File: src/rtl/uart_pkg.sv
`default_nettype none
// ============================================================================
// Module  : uart_pkg
// Brief   : Shared types and constants for the RX drain arbiter slice.
// Revision: 1.0 - initial release
// ============================================================================
package uart_pkg;

  typedef enum logic [0:0] {
    IDLE = 1'b0,
    HOLD = 1'b1
  } state_t;

  localparam int NUM_CH    = 2;
  localparam int BURST_DEF = 4;

endpackage
`default_nettype wire

File: src/rtl/rx_idle_timer.sv
`default_nettype none
// ============================================================================
// Module  : rx_idle_timer
// Brief   : Per-channel idle counter and registered level interrupt.
// Revision: 1.0 - initial release
// ============================================================================
module rx_idle_timer #(
  parameter int CW = 5
) (
  input  logic          clk,
  input  logic          rst_n,
  input  logic          empty,
  input  logic [CW-1:0] count,
  input  logic [CW-1:0] thresh,
  input  logic [7:0]    tmo_cfg,
  output logic          irq
);

  logic [CW-1:0] r_prev_count;
  logic [7:0]    r_idle;
  logic          r_irq;
  logic          w_thresh_hit;
  logic          w_tmo_hit;

  assign w_thresh_hit = (thresh != '0) && (count >= thresh);
  assign w_tmo_hit    = (tmo_cfg != 8'd0) && !empty && (r_idle >= tmo_cfg);
  assign irq          = r_irq;

  // Any occupancy movement (push or pop) counts as activity.
  always_ff @(posedge clk or negedge rst_n) begin
    if (!rst_n) begin
      r_prev_count <= '0;
      r_idle       <= 8'd0;
      r_irq        <= 1'b0;
    end else begin
      r_prev_count <= count;
      if (empty || (count != r_prev_count)) begin
        r_idle <= 8'd0;
      end else if (r_idle != 8'hFF) begin
        r_idle <= r_idle + 8'd1;
      end
      r_irq <= w_thresh_hit || w_tmo_hit;
    end
  end

endmodule
`default_nettype wire

File: src/rtl/rx_drain_arb.sv
`default_nettype none
// ============================================================================
// Module  : rx_drain_arb
// Brief   : Two-channel RX FIFO drain with burst round-robin and interrupts.
// Revision: 1.0 - initial release
// ============================================================================
module rx_drain_arb
  import uart_pkg::*;
#(
  parameter int DEPTH = 16,
  parameter int CW    = $clog2(DEPTH) + 1,
  parameter int BURST = BURST_DEF
) (
  input  logic          clk,
  input  logic          rst_n,
  input  logic [1:0]    rx_empty,
  input  logic [CW-1:0] rx_count0,
  input  logic [CW-1:0] rx_count1,
  input  logic [7:0]    rx_data0,
  input  logic [7:0]    rx_data1,
  output logic [1:0]    rx_read,
  output logic          out_valid,
  output logic [7:0]    out_data,
  output logic          out_chan,
  input  logic          out_ready,
  input  logic [CW-1:0] thresh0,
  input  logic [CW-1:0] thresh1,
  input  logic [7:0]    tmo_cfg,
  output logic [1:0]    irq
);

  localparam int BW = $clog2(BURST + 1);
  localparam logic [BW-1:0] c_burst_max = BW'(BURST);

  state_t        r_state;
  state_t        w_state_next;
  logic          r_last;
  logic [BW-1:0] r_burst;
  logic [7:0]    r_data;
  logic          r_chan;
  logic          w_any;
  logic          w_keep;
  logic          w_grant;
  logic          w_pop;

  assign w_any = (rx_empty != 2'b11);
  // A zero burst count means no run is in progress, so the pointer's peer wins.
  assign w_keep = (r_burst != '0) && (r_burst < c_burst_max) && !rx_empty[r_last];

  always_comb begin
    w_grant = r_last;
    if (!w_keep && !rx_empty[~r_last]) begin
      w_grant = ~r_last;
    end
  end

  always_ff @(posedge clk or negedge rst_n) begin
    if (!rst_n) begin
      r_state <= IDLE;
    end else begin
      r_state <= w_state_next;
    end
  end

  // rst_n gates the pop so no FIFO is drained while reset is held.
  always_comb begin
    w_state_next = r_state;
    w_pop        = 1'b0;
    rx_read      = 2'b00;
    case (r_state)
      IDLE: begin
        w_pop = rst_n && w_any;
      end
      HOLD: begin
        w_pop = rst_n && out_ready && w_any;
        if (out_ready && !w_any) begin
          w_state_next = IDLE;
        end
      end
      default: w_state_next = IDLE;
    endcase
    if (w_pop) begin
      w_state_next = HOLD;
      rx_read      = w_grant ? 2'b10 : 2'b01;
    end
  end

  always_ff @(posedge clk or negedge rst_n) begin
    if (!rst_n) begin
      r_last  <= 1'b1;
      r_burst <= '0;
      r_data  <= 8'h00;
      r_chan  <= 1'b0;
    end else if (w_pop) begin
      r_data <= w_grant ? rx_data1 : rx_data0;
      r_chan <= w_grant;
      r_last <= w_grant;
      if ((w_grant == r_last) && (r_burst != '0)) begin
        if (r_burst != c_burst_max) begin
          r_burst <= r_burst + 1'b1;
        end
      end else begin
        r_burst <= BW'(1);
      end
    end
  end

  assign out_valid = (r_state == HOLD);
  assign out_data  = r_data;
  assign out_chan  = r_chan;

  logic [CW-1:0] w_count  [NUM_CH];
  logic [CW-1:0] w_thresh [NUM_CH];

  assign w_count[0]  = rx_count0;
  assign w_count[1]  = rx_count1;
  assign w_thresh[0] = thresh0;
  assign w_thresh[1] = thresh1;

  for (genvar gi = 0; gi < NUM_CH; gi++) begin : g_ch
    rx_idle_timer #(
      .CW(CW)
    ) u_timer (
      .clk     (clk),
      .rst_n   (rst_n),
      .empty   (rx_empty[gi]),
      .count   (w_count[gi]),
      .thresh  (w_thresh[gi]),
      .tmo_cfg (tmo_cfg),
      .irq     (irq[gi])
    );
  end

endmodule
`default_nettype wire

File: config.mk
export PLATFORM = ihp-sg13g2
export DESIGN_NAME = rx_drain_arb
export DESIGN_NICKNAME = d
export VERILOG_FILES = /design/src/rtl/uart_pkg.sv /design/src/rtl/rx_idle_timer.sv /design/src/rtl/rx_drain_arb.sv
export SDC_FILE = /design/constraint.sdc
export NUM_CORES = 1
export LEC_CHECK = 0
export ABC_AREA = 1
export ABC_CLOCK_PERIOD_IN_PS = 1000
export BUFFER_PORTS_ARGS = -buffer_cell sg13g2_buf_4
export CAP_MARGIN = 20
export CORE_UTILIZATION = 29
export DETAILED_ROUTE_END_ITERATION = 10
export PLACE_DENSITY = 0.62
export REMOVE_ABC_BUFFERS = 1
export SYNTH_ARGS = -nofsm -noshare
export SYNTH_HDL_FRONTEND = slang
export SYNTH_HIERARCHICAL = 1
export SYNTH_SLANG_ARGS = --single-unit
export TNS_END_PERCENT = 5
File: constraint.sdc
create_clock -name clk -period 1 [get_ports clk]
set_input_delay 0.2 -clock clk [delete_from_list [all_inputs] [get_ports clk]]
set_output_delay 0.2 -clock clk [all_outputs]
set_load 0.01 [all_outputs]
==> run_results.csv, run 1 <==
group,metric,value,unit
pwr,powerDensity,779,mW/mm^2
timing,slew_headroom,0.909,
global_routing,top_usage_layer,"Metal2",
floorplanning,row_count,31,
critical_path,crit_type,"reg -> out",
worst_hold_path,hp-class,"in -> reg",
yosys,ys_warn_count,5,
place,place_area,0.00552,sq mm
timing,slew_violations,0,
drt,postRouteAntennaNets,0,
cells_and_area,num-fill-cells,896,
cells_and_area,postLayoutCoreUtil,0.415,
cts,clock-sinks,42,
timing,finClkSkew,0.00441,ns
cts,cts_buffers,9,
cts,htree_levels,3,
place,gp_congestion,0.586,
cells_and_area,stdcell_area,0.00589,sq mm
floorplanning,die_x,156,um
floorplanning,initial_core_util,0.301,
drt,drt_iter0_drc,94,
run_status,violations,"setup timing",
critical_path,endpoint_kind,"output port",
floorplanning,die_area,0.0244,sq mm
global_routing,grt_pass1_wl,14300,um
floorplanning,nWellTaps,0,
cts,clk_pin_slew,0.04,ns
flow_run,maxCapViolCount,0,
critical_path,cp.required,0.80,ns
timing,drv_fanout,0,
drt,via_per_inst,5.16,
global_routing,track_usage,0.0519,
cts,tritoncts,"built",
yosys,seq_area_frac_synth,0.482,
yosys,synth_seq_cells,42,
timing,setup_viol,19,
floorplanning,core-area,0.0142,sq mm
floorplanning,dieHeight,156,um
place,dp_hpwl,7260,um
floorplanning,io-pin-count,63,
cts,clockBufferDepth,2,
drt,routed_wl,8980,um
global_routing,grt_pass1_vias,2369,
timing,worstMarginPinSlew,0.229,ns
timing,timing.final.crit_share,1.14,
critical_path,arrival,0.94,ns
global_routing,antenna_found_initial,0,
pwr,p_total,4590,uW
global_routing,grt_start_max_net_pins,9,
global_routing,grt_util_metal3,0.0854,
cells_and_area,final_nets,482,
global_routing,grt_use_metal2,0.126,
critical_path,path_max_fanout,3,
timing,hold_violations,0,
pwr,max-vdd-ir-drop,9620,uV
critical_path,rrSetupSlack,-0.12,ns
timing,rsz0062_at_grt,"yes",
place,port_buffers,62,
timing,period_needed,1.14,ns
timing,max_freq,879,MHz
cells_and_area,drive_above_1_share,0.261,
cts,clock_latency,0.23,ns
global_routing,metal4_usage,0,
cells_and_area,n_antenna_cell,0,
critical_path,cp-start-kind,"flip-flop",
cts,cts-root-buf,"buf_4",
run_status,status,"finished with violations",
drt,drc,0,
drt,drt_pass1_iterations,4,
yosys,syn_area,0.00427,sq mm
drt,post_drt_wl_per_cell,20.6,um
drt,vias,2253,
timing,postLayoutSetupSlackWorst,-0.138,ns
yosys,avgSynthCellArea,14.6,sq um
yosys,yosysUniqueCellTypes,21,
cells_and_area,areaGrowthSynthToFinish,38.0,%
global_routing,grt_overflow,0,
pwr,leakage,0.551,uW
yosys,netlist_instances,293,
-- cells in the final DEF (no fill, tap or decap), types with 13 or more instances in the layout --
cell      synthesis  routed
inv_1            42      47
xnor2_1          13      13
dfrbpq_1         42      37
a22oi_1          14      14
nand2_1          42      41
buf_4             0      73
nor2_1           19      19
buf_1             0      58
o21ai_1          26      26
nand3_1          29      29
-- power breakdown --
| part | total (uW) | switching (uW) | internal (uW) |
|---|---|---|---|
| clock | 732 | 383 | 349 |
| sequential | 2700 | 92.9 | 2610 |
| combinational | 1150 | 536 | 617 |
| total | 4590 | 1010 | 3570 |
-- worst max-delay path, cell delays in order, from the launching register on --
cell      delay [ns]
dfrbpq_2        0.19
inv_2           0.03
nand2_2         0.05
nand3_1         0.10
nand2_2         0.06
nand2_2         0.06
nand2_2         0.05
nand2_2         0.06
inv_2           0.04
buf_8           0.07
-- worst paths after layout --
kind / cells past startpoint / to / startpoint
worst max-delay path: 9 / rx_read[1] / r_burst[1]
worst min-delay path: 1 / g_ch[1].u_timer/r_prev_count[0] / rx_count1[0]
worst max register to register: 13 / r_last / r_burst[1]
worst min register to register: 2 / out_chan / out_chan
max in group asynchronous: 4 / g_ch[1].u_timer/r_idle[0] / rst_n
min in group asynchronous: 2 / out_valid / rst_n
-- stage by stage --
stage                     worst slack (ns)  setup TNS, ns  hold WS [ns]  instances
after floorplan                     -0.157          -1.11         0.232        289
after global placement             -0.0114        -0.0580         0.298        401
after detailed placement           -0.0353         -0.214         0.299        401
after CTS                           -0.125         -0.465        0.0548        436
after global routing                -0.238          -2.30        0.0322        437
final                               -0.138         -0.550        0.0659        437
-- synth_stat cells, drive strengths merged --
cell    instances  area share
a21o            1      0.0030
a21oi           6       0.013
a221oi          2      0.0068
a22oi          14       0.036
buf             4      0.0085
dfrbpq         42        0.48
inv            48       0.065
nand2          51       0.094
nand2b         11       0.023
nand3          29       0.062
nand4           9       0.023
nor2           25       0.048
nor3            2      0.0077
nor4            6       0.015
o21ai          26       0.055
xnor2          13       0.044
xor2            4       0.014
-- final cells by class --
cell class	count	area (sq um)	area share
Sequential cell	42	2070	0.351
Timing Repair Buffer	133	1480	0.251
Inverter	48	278	0.0472
Multi-Input combinational cell	199	1900	0.323
Clock inverter	6	32.7	0.00555
Clock buffer	9	131	0.0222
-- timing repair --
action                                  CTS  global route
endpoints found under the setup margin   12            27
hold buffers                              0             0
resized for setup                         7             9
setup buffers                            20             1
pin swaps                                 4            12
-- logic make-up (layout without fill, tap and decap cells) --
| kind of cell | Yosys count | count (layout) | share of synthesized area |
|---|---|---|---|
| AO/OA/AOI/OAI | 49 | 49 | 0.113 |
| XOR/XNOR | 17 | 17 | 0.0579 |
| buffers and inverters | 52 | 196 | 0.0732 |
| flip-flops | 42 | 42 | 0.482 |
| AND/OR/NAND/NOR | 133 | 133 | 0.273 |
-- sequential cells by signal (all words and copies together) (netlist names) --
name and cells:
out_data 8, g_ch.u_timer/r_idle 16, r_burst 3, out_chan 1
r_last 1, g_ch.u_timer/irq 2, out_valid 1, g_ch.u_timer/r_prev_count 10
-- metal layers --
metal,up-vias,wire length (um)
Metal1,1288,-
Metal2,932,4790
Metal3,30,4000
Metal4,3,152
Metal5,-,34
Power figures use the tool's default switching activity.
==> run 2: changes to the inputs <==
--- a/config.mk
+++ b/config.mk
@@ -12,6 +12,7 @@
 export CORE_UTILIZATION = 29
 export DETAILED_ROUTE_END_ITERATION = 10
 export PLACE_DENSITY = 0.62
+export RECOVER_POWER = 50
 export REMOVE_ABC_BUFFERS = 1
 export SYNTH_ARGS = -nofsm -noshare
 export SYNTH_HDL_FRONTEND = slang
==> run 2 against run 1 <==
Critical path depth did not move; first-iteration DRC count rose by 8.5%; global-route usage did not move; the run still ends with setup timing unresolved; non-clock buffer count did not move; largest cell class unchanged; die area unchanged; clock power hardly changed; critical endpoint unchanged.
==> run_results.csv, run 2 (same netlist as run 1, synthesis figures left out) <==
group,metric,value,unit
timing,slew_headroom,0.909,
cells_and_area,final_cell_mix,"buf_1 (65), buf_4 (62), inv_1 (47)",
timing,rsz0062_at_grt,"yes",
cts,htree_levels,3,
floorplanning,dieHeight,156,um
cts,clk_pin_slew,0.04,ns
floorplanning,nWellTaps,0,
cells_and_area,areaGrowthSynthToFinish,37.0,%
critical_path,cp.required,0.80,ns
drt,postRouteAntennaNets,0,
pwr,p_total,4580,uW
place,gp_congestion,0.586,
place,place_ws,-0.0353,ns
critical_path,worstPathCellList,"inv_2 -> nand2_2 -> nand3_1 -> nand2_2 -> nand2_2 -> nand2_2 -> nand2_2 -> inv_2 -> buf_8",
timing,tns,-0.548,ns
run_status,violations,"setup timing",
drt,vias,2277,
timing,timing.final.crit_share,1.14,
timing,setup_viol,17,
cts,cts-root-buf,"buf_4",
floorplanning,die_x,156,um
critical_path,critical-path-max-stage-delay,0.19,ns
timing,max_freq,878,MHz
floorplanning,core-area,0.0142,sq mm
flow_run,maxCapViolCount,0,
critical_path,path_delay_family,"simple AND/OR/NAND/NOR gates",
cts,clock_latency,0.23,ns
drt,drt_pass1_iterations,4,
worst_hold_path,hp-class,"in -> reg",
critical_path,crit_slowest_cell,"dfrbpq_2",
pwr,powerDensity,783,mW/mm^2
global_routing,grt_overflow,0,
timing,hold_violations,0,
timing,slew_violations,0,
critical_path,cp-start-kind,"flip-flop",
timing,finClkSkew,0.00367,ns
cells_and_area,finalNonFillerCells,437,
global_routing,antenna_found_initial,0,
cts,clock-sinks,42,
timing,fin_hold_ws,0.0710,ns
critical_path,endpoint_kind,"output port",
place,place_inst,401,
cells_and_area,n_antenna_cell,0,
cells_and_area,final_nets,482,
drt,drt_iter0_drc,102,
drt,routed_wl,9010,um
global_routing,grt_pass1_vias,2369,
critical_path,arrival,0.94,ns
cells_and_area,largest_register_ffs,16,
place,dp_hpwl,7260,um
cells_and_area,final_common_cell,"buf_1",
critical_path,crit_buf_inv,3,
critical_path,path_max_fanout,3,
global_routing,grt_pass1_wl,14300,um
cts,cts_buffers,9,
cts,clockBufferDepth,2,
run_status,status,"finished with violations",
timing,drv_fanout,0,
global_routing,track_usage,0.0519,
drt,post_drt_wl_per_cell,20.6,um
timing,postLayoutSetupSlackWorst,-0.138,ns
global_routing,grt_start_max_net_pins,9,
floorplanning,initial_core_util,0.301,
pwr,max-vdd-ir-drop,9640,uV
pwr,leakage,0.551,uW
timing,worstMarginPinSlew,0.227,ns
cells_and_area,regMostFlops,"g_ch.u_timer/r_idle",
cells_and_area,drive_above_1_share,0.231,
floorplanning,io-pin-count,63,
cts,tritoncts,"built",
critical_path,crit_type,"reg -> out",
place,port_buffers,62,
timing,period_needed,1.14,ns
drt,via_per_inst,5.21,
floorplanning,row_count,31,
drt,drc,0,
floorplanning,die_area,0.0244,sq mm
critical_path,path_common_cell,"nand2_2",
run 2: report_power, final:
group | switching [uW] | total [uW] | internal, uW
logic | 537 | 1150 | 608
clock network | 385 | 733 | 348
registers | 92.5 | 2700 | 2610
run 2: what timing repair did:
item,CTS,global route
setup buffers,20,1
gates resized for setup,7,9
pin swaps,4,12
hold buffers,0,0
endpoints found under the setup margin,12,27
gates cloned,0,0
endpoints found under the hold margin,0,0
run 2: path summary, 6_finish.rpt:
check                              from                              end  slack, ns  cells after the start
setup / recovery             r_burst[1]                       rx_read[1]      -0.14                      9
hold / removal             rx_count0[0]  g_ch[0].u_timer/r_prev_count[0]       0.07                      1
setup reg to reg             r_burst[1]                           r_last      -0.13                     13
hold reg to reg                out_chan                         out_chan       0.31                      2
max in group asynchronous         rst_n        g_ch[1].u_timer/r_idle[0]       0.11                      4
min in group asynchronous         rst_n                        out_valid       0.48                      2
run 2: final cells by class:
| type | instances | area (sq um) |
|---|---|---|
| multi-input cells | 199 | 1900 |
| repair buffers | 133 | 1440 |
| inverters | 48 | 278 |
| clock inverters | 6 | 32.7 |
| flip-flops and latches | 42 | 2070 |
| clock buffers | 9 | 131 |
| fillers | 900 | 8330 |
run 2: through the flow:
stage,util,area [sq um]
2_1_floorplan,-,4230
3_3_place_gp,0.390,5520
3_5_place_dp,0.390,5520
4_1_cts,0.414,5860
5_1_grt,0.412,5850
6_report,0.412,5850
run 2: per-layer routing:
| metal | up-vias | GRT usage | part of all wire | routed length [um] |
|---|---|---|---|---|
| Metal5 | - | 0 | 0 | 0 |
| Metal4 | 0 | 0 | 0.010 | 94 |
| Metal3 | 21 | 0.0854 | 0.45 | 4050 |
| Metal2 | 967 | 0.126 | 0.54 | 4860 |
| Metal1 | 1289 | - | - | - |
